==> src/rtl/dispatch_queue.sv <==
// rtl/dispatch_queue.sv - in-order dispatch queue routing its head entry to one of NUM_UNITS execution units
//
// Purpose:
//   Buffers decoded instructions in a DEPTH-entry FIFO. The head entry is offered
//   to the unit named by its select field, and each accepted dispatch takes the next
//   value of a wrapping RS_ID tag. A head entry with an out-of-range select is
//   dropped without using a tag, and sel_error pulses for one cycle.
//
// Optional feature:
//   DISPATCH_STALL_COUNT_EN - adds the 32-bit saturating stall_count output.
//
// Ports:
//   clk, rst            clock, synchronous active-high reset
//   flush               discard every queued entry (the tag counter is kept)
//   input_valid/ready   decoder handshake; input_unit_sel, input_payload = entry
//   unit_valid          one-hot offer of the head entry to unit i
//   unit_ready          per-unit accept; only the selected bit is used
//   unit_payload        head payload, shared by all units
//   unit_tag            tag the head entry gets if it is accepted
//   sel_error           one-cycle pulse after an illegal-select entry is dropped
//   occupancy           current entry count
//   stall_count         (optional) cycles the legal head waited on its unit
module dispatch_queue #(
    parameter int RS_ID_WIDTH   = 5,
    parameter int NUM_UNITS     = 8,
    parameter int DEPTH         = 4,
    parameter int PAYLOAD_WIDTH = 64,
    parameter int SEL_WIDTH     = $clog2(NUM_UNITS)
) (
    input  logic                     clk,
    input  logic                     rst,
    input  logic                     flush,
    input  logic                     input_valid,
    output logic                     input_ready,
    input  logic [SEL_WIDTH-1:0]     input_unit_sel,
    input  logic [PAYLOAD_WIDTH-1:0] input_payload,
    output logic [NUM_UNITS-1:0]     unit_valid,
    input  logic [NUM_UNITS-1:0]     unit_ready,
    output logic [PAYLOAD_WIDTH-1:0] unit_payload,
    output logic [RS_ID_WIDTH-1:0]   unit_tag,
    output logic                     sel_error,
`ifdef DISPATCH_STALL_COUNT_EN
    output logic [31:0]              stall_count,
`endif
    output logic [$clog2(DEPTH):0]   occupancy
);

    localparam int PTR_W = $clog2(DEPTH);
    localparam int OCC_W = PTR_W + 1;
    localparam logic [SEL_WIDTH:0] NUM_UNITS_W = (SEL_WIDTH + 1)'(NUM_UNITS);

    logic [SEL_WIDTH-1:0]     sel_mem_q [DEPTH];
    logic [SEL_WIDTH-1:0]     sel_mem_d [DEPTH];
    logic [PAYLOAD_WIDTH-1:0] pay_mem_q [DEPTH];
    logic [PAYLOAD_WIDTH-1:0] pay_mem_d [DEPTH];

    logic [PTR_W-1:0]       wr_ptr_q, wr_ptr_d;
    logic [PTR_W-1:0]       rd_ptr_q, rd_ptr_d;
    logic [OCC_W-1:0]       occ_q, occ_d;
    logic [RS_ID_WIDTH-1:0] tag_q, tag_d;
    logic                   sel_error_q, sel_error_d;

    logic [SEL_WIDTH-1:0] head_sel;
    logic                 head_valid;
    logic                 head_legal;
    logic                 push;
    logic                 pop;
    logic                 drop;

    assign head_sel   = sel_mem_q[rd_ptr_q];
    assign head_valid = (occ_q != '0);
    assign head_legal = head_valid && ({1'b0, head_sel} < NUM_UNITS_W);

    // Ready depends on registered occupancy only: a full queue never takes a
    // new entry, even in a cycle where the head leaves.
    assign input_ready = (occ_q != OCC_W'(DEPTH));
    assign push        = input_valid && input_ready;

    always_comb begin
        unit_valid = '0;
        for (int i = 0; i < NUM_UNITS; i++) begin
            unit_valid[i] = head_legal && (head_sel == SEL_WIDTH'(i));
        end
    end

    // unit_valid is one-hot, so masking with unit_ready picks out the selected
    // unit's ready and ignores the rest.
    assign pop  = |(unit_valid & unit_ready);
    assign drop = head_valid && !head_legal;

    assign unit_payload = pay_mem_q[rd_ptr_q];
    assign unit_tag     = tag_q;
    assign sel_error    = sel_error_q;
    assign occupancy    = occ_q;

    always_comb begin
        sel_mem_d   = sel_mem_q;
        pay_mem_d   = pay_mem_q;
        wr_ptr_d    = wr_ptr_q;
        rd_ptr_d    = rd_ptr_q;
        occ_d       = occ_q;
        tag_d       = tag_q;
        sel_error_d = 1'b0;

        if (flush) begin
            // Same-cycle push, pop and drop are all discarded; tag_q is kept so
            // tags still in flight downstream stay unique.
            wr_ptr_d = '0;
            rd_ptr_d = '0;
            occ_d    = '0;
        end else begin
            if (push) begin
                sel_mem_d[wr_ptr_q] = input_unit_sel;
                pay_mem_d[wr_ptr_q] = input_payload;
                wr_ptr_d            = wr_ptr_q + PTR_W'(1);
            end
            if (pop || drop) begin
                rd_ptr_d = rd_ptr_q + PTR_W'(1);
            end
            if (pop) begin
                tag_d = tag_q + RS_ID_WIDTH'(1);
            end
            sel_error_d = drop;
            case ({push, pop || drop})
                2'b10:   occ_d = occ_q + OCC_W'(1);
                2'b01:   occ_d = occ_q - OCC_W'(1);
                default: occ_d = occ_q;
            endcase
        end
    end

    always_ff @(posedge clk) begin
        if (rst) begin
            wr_ptr_q    <= '0;
            rd_ptr_q    <= '0;
            occ_q       <= '0;
            tag_q       <= '0;
            sel_error_q <= 1'b0;
        end else begin
            wr_ptr_q    <= wr_ptr_d;
            rd_ptr_q    <= rd_ptr_d;
            occ_q       <= occ_d;
            tag_q       <= tag_d;
            sel_error_q <= sel_error_d;
        end
    end

    // Entry storage needs no reset: occupancy alone says which slots are live.
    always_ff @(posedge clk) begin
        sel_mem_q <= sel_mem_d;
        pay_mem_q <= pay_mem_d;
    end

`ifdef DISPATCH_STALL_COUNT_EN
    logic [31:0] stall_count_q, stall_count_d;

    // A legal head that is not popped is waiting on its unit's ready. Counting
    // continues through flush cycles and the counter is never cleared by flush.
    always_comb begin
        stall_count_d = stall_count_q;
        if (head_legal && !pop && (stall_count_q != 32'hFFFF_FFFF)) begin
            stall_count_d = stall_count_q + 32'd1;
        end
    end

    always_ff @(posedge clk) begin
        if (rst) begin
            stall_count_q <= '0;
        end else begin
            stall_count_q <= stall_count_d;
        end
    end

    assign stall_count = stall_count_q;
`else
    // No stall counter in this build.
`endif

endmodule
==> config.mk <==
export PLATFORM = ihp-sg13g2
export DESIGN_NAME = dispatch_queue
export DESIGN_NICKNAME = d
export VERILOG_FILES = /design/src/rtl/dispatch_queue.sv
export SDC_FILE = /design/constraint.sdc
export NUM_CORES = 1
export LEC_CHECK = 0
export BUFFER_PORTS_ARGS = -buffer_cell sg13g2_buf_2
export CORE_MARGIN = 22
export CORE_UTILIZATION = 26
export DETAILED_ROUTE_END_ITERATION = 12
export GPL_TIMING_DRIVEN = 0
export SYNTH_ARGS = -nofsm -noshare
export SYNTH_HDL_FRONTEND = slang
export SYNTH_SLANG_ARGS = --single-unit
==> constraint.sdc <==
create_clock -name clk -period 1.8 [get_ports clk]
set_clock_uncertainty 0.15 [all_clocks]
set_input_delay 0.18 -clock clk [delete_from_list [all_inputs] [get_ports clk]]
set_output_delay 0.18 -clock clk [all_outputs]
set_load 0.01 [all_outputs]
# After elaboration in Yosys (flattened, before gate mapping)
# Index checks and enable logic that the tools add are counted.
totals:
  reg_bits: 280
  in_bits: 79
  out_inout_bits: 82
  elab_cells: 64
op_classes:
  addsub: 5
  n_lt_le_gt_ge: 3
  n_eq_ne: 10
  muxes: 13
  n_bitwise: 4
  reduce_logical: 17
ops:
  columns: ["operator", "count"]
  rows:
  - ["$bwmux 256", 1]
  - ["$mux 64", 3]
  - ["$bmux 64 s2", 1]
  - ["$demux 64 s2", 1]
  - ["$bwmux 12", 1]
  - ["$eq 3x3->1 const B", 4]
  - ["$logic_and 1x1->1", 10]
  - ["$mux 3", 3]
  - ["$and 8x8->8", 1]
  - ["$reduce_or 8->1", 1]
  - ["$bmux 3 s2", 1]
  - ["$demux 3 s2", 1]
  - ["$eq 3x2->1 const B", 2]
  - ["$ge 3x3->1 const B", 2]
  - ["$not 2->3", 2]
  - ["$pmux 3 s2", 1]
  - ["$add 5x1->5 const B", 1]
  - ["$add 2x1->2 const B", 2]
  - ["$reduce_and 2->1", 2]
  - ["$add 3x1->3 const B", 1]
  - ["$eq 3x1->1 const B", 1]
  - ["$logic_not 3->1", 1]
  - ["$lt 3x1->1 const B", 1]
  - ["$ne 3x3->1 const B", 1]
  - ["7 further kinds", 7]

# Logic depth before layout (Yosys ltp)
# Gate-level depths: netlist of the first run.
logic_depth:
  word_depth: 10
  ltp_mapped: 9
  ltp_nobuf: 6

# Worst setup path before layout of the first run
# No wires, ideal clock.
synth_path:
  path_type: "reg2reg"
  start: "register rd_ptr_q[0]"
  end: "register occ_q[1] (netlist: occupancy[1])"
  setup_time_ns: 0.124
  arrival_time_ns: 1.247
  required_time_ns: 1.526
  slack_ns: 0.280
  stages_incl_launch_ff: 10
  synth_period_minus_slack_ns: 1.520
  cell_sequence: "dfrbpq_1 buf_8 mux4_1 buf_8 mux4_1 mux2_2 buf_8 or2_1 a21o_1 a21oi_2"
synth_via:
  elab_chain_cells: 10
synth_rtl:
  columns: ["item", "line", "rtl"]
  rows:
  - ["start, declared", "58", "logic [PTR_W-1:0] rd_ptr_q, rd_ptr_d;"]
  - ["start signal, assigned", "141", "rd_ptr_q <= rd_ptr_d;"]
  - ["$not 2->3 (not written as such) *", "70", "assign head_sel = sel_mem_q[rd_ptr_q];"]
  - ["$bmux 3 s2 *", "70", null]
  - ["$mux 3 (not written as such) * (2 in series)", "70", null]
  - ["$eq 3x1->1 (tied with other cells)", "82", "unit_valid[i] = head_legal && (head_sel == SEL_WIDTH'(i));"]
  - ["$logic_and 1x1->1", "82", null]
  - ["$and 8x8->8 *", "88", "assign pop = |(unit_valid & unit_ready);"]
  - ["$reduce_or 8->1 *", "88", null]
  - ["$eq 2x1->1 / $eq 2x2->1 (equally long branches)", "124", "case ({push, pop || drop})"]
  - ["$pmux 3 s2 / $reduce_bool 2->1 (equally long branches)", null, null]
  - ["end signal, assigned", "136", "occ_q <= '0;"]
  - ["end signal, assigned", "142", "occ_q <= occ_d;"]
  - ["end, declared", "59", "logic [OCC_W-1:0] occ_q, occ_d;"]
# Every way passes the cells marked *; elsewhere a longest branch is shown, timed or not. The select of a mux whose other input is x is not followed.
# A chain may end at the register's enable or synchronous reset.

# Worst setup path after layout of the first run
layout_path:
  start: "register rd_ptr_q[0]"
  end: "register rd_ptr_q[0]"
layout_via:
  elab_chain_cells: 8
layout_rtl:
  columns: ["item", "line"]
  rows:
  - ["$not 2->3 (not written as such)", "70"]
  - ["$bmux 3 s2", "70"]
  - ["$mux 3 (not written as such) (2 in series)", "70"]
  - ["$eq 3x1->1 (tied with other cells)", "82"]
  - ["$logic_and 1x1->1", "82"]
  - ["$and 8x8->8", "88"]
  - ["$reduce_or 8->1", "88"]
# Several ways; a longest one is shown, not always the timed one. The select of a mux whose other input is x is not followed.

==> results.py, run 1 <==
metrics = {
    "outcome": {
        "outcome": "finished clean",
    },
    "synthesis": {
        "synthCells": 749,
        "yosysSeqAreaShare_pct": 60.2,
        "synth_top_area_share_pct": 60.2,
        "synthSimpleGateAreaFrac_pct": 2.06,
        "yosysMostFrequentCell": "dfrbpq_1",
        "synth_xor_area_share_pct": 0.637,
        "synth_common_cells": "dfrbpq_1 (280), mux2_1 (268), mux4_1 (69)",
        "yosysWarnings": 1,
        "yosys-mux-area-fraction_pct": 33.0,
        "synth_compound_area_share_pct": 0.342,
        "ys.flop_type": "dfrbpq_1",
        "syn_area_mm2": 0.0228,
        "yosysTopAreaCell": "dfrbpq_1",
        "synth_seq_cells": 280,
        "synth_comb_area_leader": "multiplexers",
        "yosys.cell_types.count": 31,
        "synth_area_leaders": "dfrbpq_1 (60%), mux2_1 (21%), mux4_1 (12%)",
        "syn_avg_cell_area_um2": 30.4,
    },
    "setup_path": {
        "crit_arrival_ns": 1.68,
        "cp_max_fo": 8,
        "required_ns": 1.79,
        "reg2reg_from": "rd_ptr_q[0]$_SDFFE_PP0P_",
        "critical-path-max-stage-delay_ns": 0.26,
        "rr_endpoint": "rd_ptr_q[0]$_SDFFE_PP0P_",
        "reg2reg_depth": 10,
        "endpoint_kind": "register",
        "start_kind": "register",
        "crit_path_cell_trace": "buf_8 -> mux4_1 -> buf_8 -> mux4_1 -> mux2_2 -> buf_8 -> nand2_2 -> buf_4 -> xor2_1 -> nor2_1",
        "crit_path_frequent_cell": "buf_8",
        "r2r_slack_ns": 0.11,
        "cpMaxStageDelayCell": "mux4_1",
        "worstSetupPathType": "register to register",
    },
    "placement": {
        "dp_hpwl_um": 36000,
        "io_buffers": 158,
        "gp_congestion": 0.528,
    },
    "cells_and_area": {
        "fillers": 5273,
        "num_antenna_cells": 0,
        "syn_to_final_growth_pct": 34.0,
        "nets": 1431,
        "layout-drive-gt1-share_pct": 22.6,
    },
    "die": {
        "n_tap_cell": 0,
        "floorplan.initialDensity_pct": 26.1,
        "dieArea_mm2": 0.116,
        "ios": 161,
        "fp.dieW_um": 340,
        "rows": 78,
        "core_mm2": 0.0872,
        "die_height_um": 340,
    },
    "min_path": {
        "hold_depth": 4,
        "hp-class": "primary input to register",
        "min-delay-start": "flush",
        "whs_endpoint": "unit_tag[0]$_SDFFE_PP0P_",
    },
    "cts": {
        "cts.sinks": 280,
        "cts_tree": "built",
        "cts_buffers": 44,
        "clock_path_buffers": 3,
        "insertion_delay_ns": 0.27,
        "path_clk_slew_ns": 0.03,
        "cts_max_level": 3,
        "root_buffer": "buf_16",
    },
    "pwr": {
        "fin_total_pwr_w": 0.0177,
        "pwr-share-comb_pct": 10.0,
        "p_clk_share_pct": 33.5,
        "switching_power_w": 0.00292,
        "power.density_mw_per_mm2": 578,
        "p_sw_share_pct": 16.5,
        "pwr-share-seq_pct": 56.5,
        "ir_worst_vdd_mv": 9.07,
        "p_int_w": 0.0147,
        "leakage_nw": 3800,
    },
    "route": {
        "drt_iter0_drc": 250,
        "routed_wirelength_um": 46500,
        "avgRoutedWirePerCell_um": 34.3,
        "drtAntennaViolNets": 0,
        "drtPass1Iterations": 4,
        "drc_errors": 0,
        "vias": 7340,
        "via_per_inst": 5.42,
    },
    "timing": {
        "setup_viol": 0,
        "max_freq_ghz": 0.591,
        "rsz0062_at_grt": "no",
        "finalHoldViolations": 0,
        "setup_tns_ns": 0,
        "min_period_ns": 1.69,
        "worst_pin_slew_ns": 0.283,
        "slew_violations": 0,
        "period_share_pct": 94.0,
        "relSlewSlack_pct": 88.7,
        "drv_fanout": 0,
    },
    "global_route": {
        "grt_pass1_wl_um": 68100,
        "grt_remaining_overflow": 0,
        "grt_pass1_vias": 8519,
        "grt_max_degree": 9,
        "track_usage_pct": 5.24,
        "antenna_found_initial": 0,
    },
    "job": {
        "cap_violations": 0,
    },
}
## state kept, by name, summed over array words and instances, names as in the netlist
register   flops
pay_mem_q    256
unit_tag       5
sel_mem_q     12
occupancy      3
wr_ptr_q       2
rd_ptr_q       2
## cell type report
| class | instances | area (um^2) | share of cell area, % |
|---|---|---|---|
| flip-flops and latches | 280 | 13700 | 44.9 |
| multi-input cells | 407 | 8230 | 26.9 |
| repair buffers | 279 | 3440 | 11.3 |
| clock buffers | 49 | 2220 | 7.28 |
| tie cells | 281 | 2040 | 6.68 |
| plain buffers | 56 | 873 | 2.86 |
| inverters | 3 | 16.3 | 0.0535 |
## what timing repair did
action	4_1_cts	5_1_grt
hold buffers	68	0
cloned	0	0
endpoints found under the setup margin	296	211
pin swaps	1	5
endpoints found under the hold margin	273	0
setup buffers	5	5
resized for setup	90	25
## how the worst max path moves through the flow
stage,startpoint,endpoint,slack (ns),cells past startpoint
floorplan,rd_ptr_q[0]$_SDFFE_PP0P_,occupancy[1]$_SDFFE_PP0P_,0.28,9
global placement,rd_ptr_q[0]$_SDFFE_PP0P_,unit_payload[12],-0.14,5
detailed placement,occupancy[0]$_SDFFE_PP0P_,pay_mem_q[234]$_DFFE_PP_,-0.61,11
CTS,rd_ptr_q[0]$_SDFFE_PP0P_,unit_payload[27],0.0009,7
global route,rd_ptr_q[1]$_SDFFE_PP0P_,unit_payload[31],0.001,7
finish,rd_ptr_q[0]$_SDFFE_PP0P_,rd_ptr_q[0]$_SDFFE_PP0P_,0.11,10
## per-stage QoR
step / worst slack (ns) / utilization, % / cells / hold WS (ns) / instance area (um^2)
after detailed placement: -0.611 / 30.5 / 1229 / 0.159 / 26600
after CTS: 0.000853 / 34.8 / 1351 / 0.0734 / 30300
final: 0.109 / 35.0 / 1355 / 0.0985 / 30500
after global routing: 0.00101 / 35.0 / 1355 / 0.0981 / 30500
after global placement: -0.139 / 30.1 / 1186 / 0.158 / 26300
after floorplan: 0.280 / - / 1028 / 0.149 / 24800
## power by group through the flow
stage	registers (W)	clock network (W)	logic, W
floorplan	0.00992	0	0.00113
global placement	0.0100	0	0.00161
detailed placement	0.0100	0	0.00166
CTS	0.00998	0.00600	0.00180
global route	0.0101	0.00624	0.00194
finish	0.00998	0.00591	0.00177
## routing by layer
layer   vias to the layer above  routed length [um]  global-route usage, %
Metal5                        -                   0                      0
Metal4                        0                  39                      0
Metal3                        6               20800                   8.64
Metal2                     3322               25600                   12.7
Metal1                     4012                   -                      -
## critical path: cells and delay by family (launching register included)
family | cells | cell delay, ns
multiplexers | 3 | 0.64
flip-flops | 1 | 0.18
XOR/XNOR | 1 | 0.11
AND/OR/NAND/NOR | 2 | 0.09
buffers and inverters | 4 | 0.40
## cells by family after synthesis
| kind of cell | count (synthesis) |
|---|---|
| AND/OR/NAND/NOR | 52 |
| other | 2 |
| multiplexers | 338 |
| XOR/XNOR | 10 |
| AO/OA/AOI/OAI | 7 |
| flip-flops | 280 |
| buffers and inverters | 60 |
## layout by cell type, fill, tap and decap left out, types with 5 or more instances in the layout
master,n
dfrbpq_1,280
tiehi,280
mux2_1,268
buf_2,176
mux4_1,69
dlygate4sd3_1,68
buf_16,50
buf_8,43
buf_4,28
buf_1,19
nor2_1,18
xor2_1,6
nand2b_1,5
nand2_1,5
Note: power is estimated with default switching activity, not from simulation.
==> inputs of run 2 (changes only) <==
==> constraint.sdc (replaced) <==
create_clock -name clk -period 1.4 [get_ports clk]
set_clock_uncertainty 0.15 [all_clocks]
set_input_delay 0.14 -clock clk [delete_from_list [all_inputs] [get_ports clk]]
set_output_delay 0.14 -clock clk [all_outputs]
set_load 0.01 [all_outputs]
==> run 2 against run 1 <==
  * The flow now finishes with violations (negative setup slack)
  * Final cell count rose by 5.3%
  * Cell area rose by 13%
  * Register-to-register slack got worse by 0.46 ns
  * Clock power rose by 28%
  * Sequential cell count did not move
  * First-iteration DRC count rose by 1.2%
  * Setup slack got worse by 0.46 ns
  * Combinational power rose by 49%
  * Sequential share of layout area fell by 5.2 points
  * Die area did not move
  * Critical endpoint is now unit_tag[4]$_SDFFE_PP0P_
  * Largest power group unchanged
==> results.py, run 2 (synthesis results as in run 1) <==
metrics = {
    "cells_and_area": {
        "final_common_cell": "tiehi",
        "top_register": "pay_mem_q",
        "post-route-util_pct": 39.6,
        "num_antenna_cells": 0,
        "layout-drive-gt1-share_pct": 25.8,
        "stdcell_count": 1427,
        "fillers": 5006,
        "multi_input_area_mm2": 0.00824,
        "mostFrequentLayoutCells": "tiehi (280), dfrbpq_1 (276), mux2_1 (268)",
        "regArea_mm2": 0.0137,
        "nets": 1503,
        "syn_to_final_growth_pct": 51.5,
        "largest_reg_flops": 256,
    },
    "timing": {
        "drv_fanout": 0,
        "period_share_pct": 125,
        "finalHoldViolations": 0,
        "max_freq_ghz": 0.570,
        "worst_pin_slew_ns": 0.250,
        "rsz0062_at_grt": "yes",
        "setup_viol": 335,
        "layout_setup_ws_ns": -0.354,
        "slew_violations": 0,
        "relSlewSlack_pct": 90.0,
        "min_period_ns": 1.75,
    },
    "global_route": {
        "track_usage_pct": 5.44,
        "grt_pass1_vias": 8715,
        "grt_max_degree": 9,
        "grt_remaining_overflow": 0,
        "antenna_found_initial": 0,
        "grt_pass1_wl_um": 70600,
    },
    "setup_path": {
        "cp_top_family": "multiplexers",
        "required_ns": 1.40,
        "critical_path_buf_inv_count": 5,
        "endpoint_kind": "register",
        "cpMaxStageDelayCell": "mux4_1",
        "start_kind": "register",
        "worstSetupPathType": "register to register",
        "cp_max_fo": 8,
        "critical-path-max-stage-delay_ns": 0.27,
        "crit_path_frequent_cell": "buf_8",
        "crit_path_cell_trace": "buf_8 -> mux4_1 -> buf_8 -> mux4_1 -> mux2_2 -> buf_8 -> buf_16 -> nand2_2 -> buf_1 -> o21ai_1 -> a21oi_1",
        "crit_arrival_ns": 1.75,
    },
    "outcome": {
        "violations": "negative setup slack",
        "outcome": "finished, violations left",
    },
    "die": {
        "fp.dieW_um": 340,
        "n_tap_cell": 0,
        "die_height_um": 340,
        "rows": 78,
        "ios": 161,
        "dieArea_mm2": 0.116,
        "core_mm2": 0.0872,
        "floorplan.initialDensity_pct": 26.1,
    },
    "pwr": {
        "leakage_nw": 3670,
        "ir_worst_vdd_mv": 9.40,
        "power.density_mw_per_mm2": 668,
        "fin_total_pwr_w": 0.0231,
    },
    "placement": {
        "dp_slack_ns": -1.06,
        "io_buffers": 158,
        "gp_congestion": 0.546,
        "dp_cells": 1229,
        "dp_hpwl_um": 36500,
    },
    "route": {
        "vias": 7670,
        "wl_metal3_um": 23000,
        "avgRoutedWirePerCell_um": 34.5,
        "drt_iter0_drc": 253,
        "via_per_inst": 5.37,
        "drtPass1Iterations": 4,
        "wl_metal2_um": 26100,
        "wl_metal4_um": 166,
        "drc_errors": 0,
        "routed_wirelength_um": 49300,
        "drtAntennaViolNets": 0,
    },
    "cts": {
        "path_clk_slew_ns": 0.03,
        "cts_buffers": 44,
        "cts_max_level": 3,
        "insertion_delay_ns": 0.27,
        "clock_path_buffers": 3,
        "root_buffer": "buf_16",
        "cts_tree": "built",
        "cts.sinks": 280,
    },
    "job": {
        "cap_violations": 0,
    },
    "min_path": {
        "hp-class": "primary input to register",
    },
}
==> run 2: tightest hold or removal path, stage by stage <==
cell	delay [ns]
buf_2	0.08
nand3b_1	0.09
xor2_1	0.08
nor2_1	0.03
==> run 2: routing by layer <==
| metal | vias up | GRT usage, % | share of wire [%] |
|---|---|---|---|
| Metal5 | - | 0 | 0 |
| Metal4 | 0 | 0 | 0.34 |
| Metal3 | 33 | 9.43 | 47 |
| Metal2 | 3482 | 12.6 | 53 |
| Metal1 | 4155 | - | - |
==> run 2: final cells by class <==
| class | count | area share [%] |
|---|---|---|
| timing repair buffer | 358 | 19.4 |
| buffer | 49 | 4.61 |
| inverter | 3 | 0.0473 |
| tie | 281 | 5.91 |
| multi-input combinational | 407 | 23.9 |
| clock buffer | 49 | 6.44 |
| sequential | 280 | 39.7 |
==> run 2: path summary, 6_finish.rpt <==
path / slack [ns] / start / cells after the start / to
max: -0.35 / rd_ptr_q[0]$_SDFFE_PP0P_ / 11 / unit_tag[4]$_SDFFE_PP0P_
max reg2reg: -0.35 / rd_ptr_q[0]$_SDFFE_PP0P_ / 11 / unit_tag[4]$_SDFFE_PP0P_
min reg2reg: 0.16 / pay_mem_q[15]$_DFFE_PP_ / 1 / pay_mem_q[15]$_DFFE_PP_
min: 0.04 / flush / 4 / unit_tag[0]$_SDFFE_PP0P_
==> run 2: power by group <==
part	internal [W]	switching [W]
logic	0.00172	0.000918
registers	0.0124	0.000421
clock network	0.00509	0.00249
total	0.0192	0.00383
==> run 2: metrics by stage <==
step                      setup TNS (ns)  instance area, um^2  hold WS, ns
after floorplan                   -0.789                24800        0.119
after global placement            -76.85                26300        0.151
after detailed placement         -200.34                26600        0.159
after CTS                         -55.78                33300       0.0110
after global routing              -76.98                34500       0.0454
final                             -46.21                34500       0.0397
==> run 2: timing repair <==
item | in CTS | in global routing
pin swaps | 12 | 9
hold buffers | 68 | 0
endpoints found under the setup margin | 350 | 350
setup buffers | 47 | 50
gates resized for setup | 283 | 101
hold endpoints to repair | 273 | 0
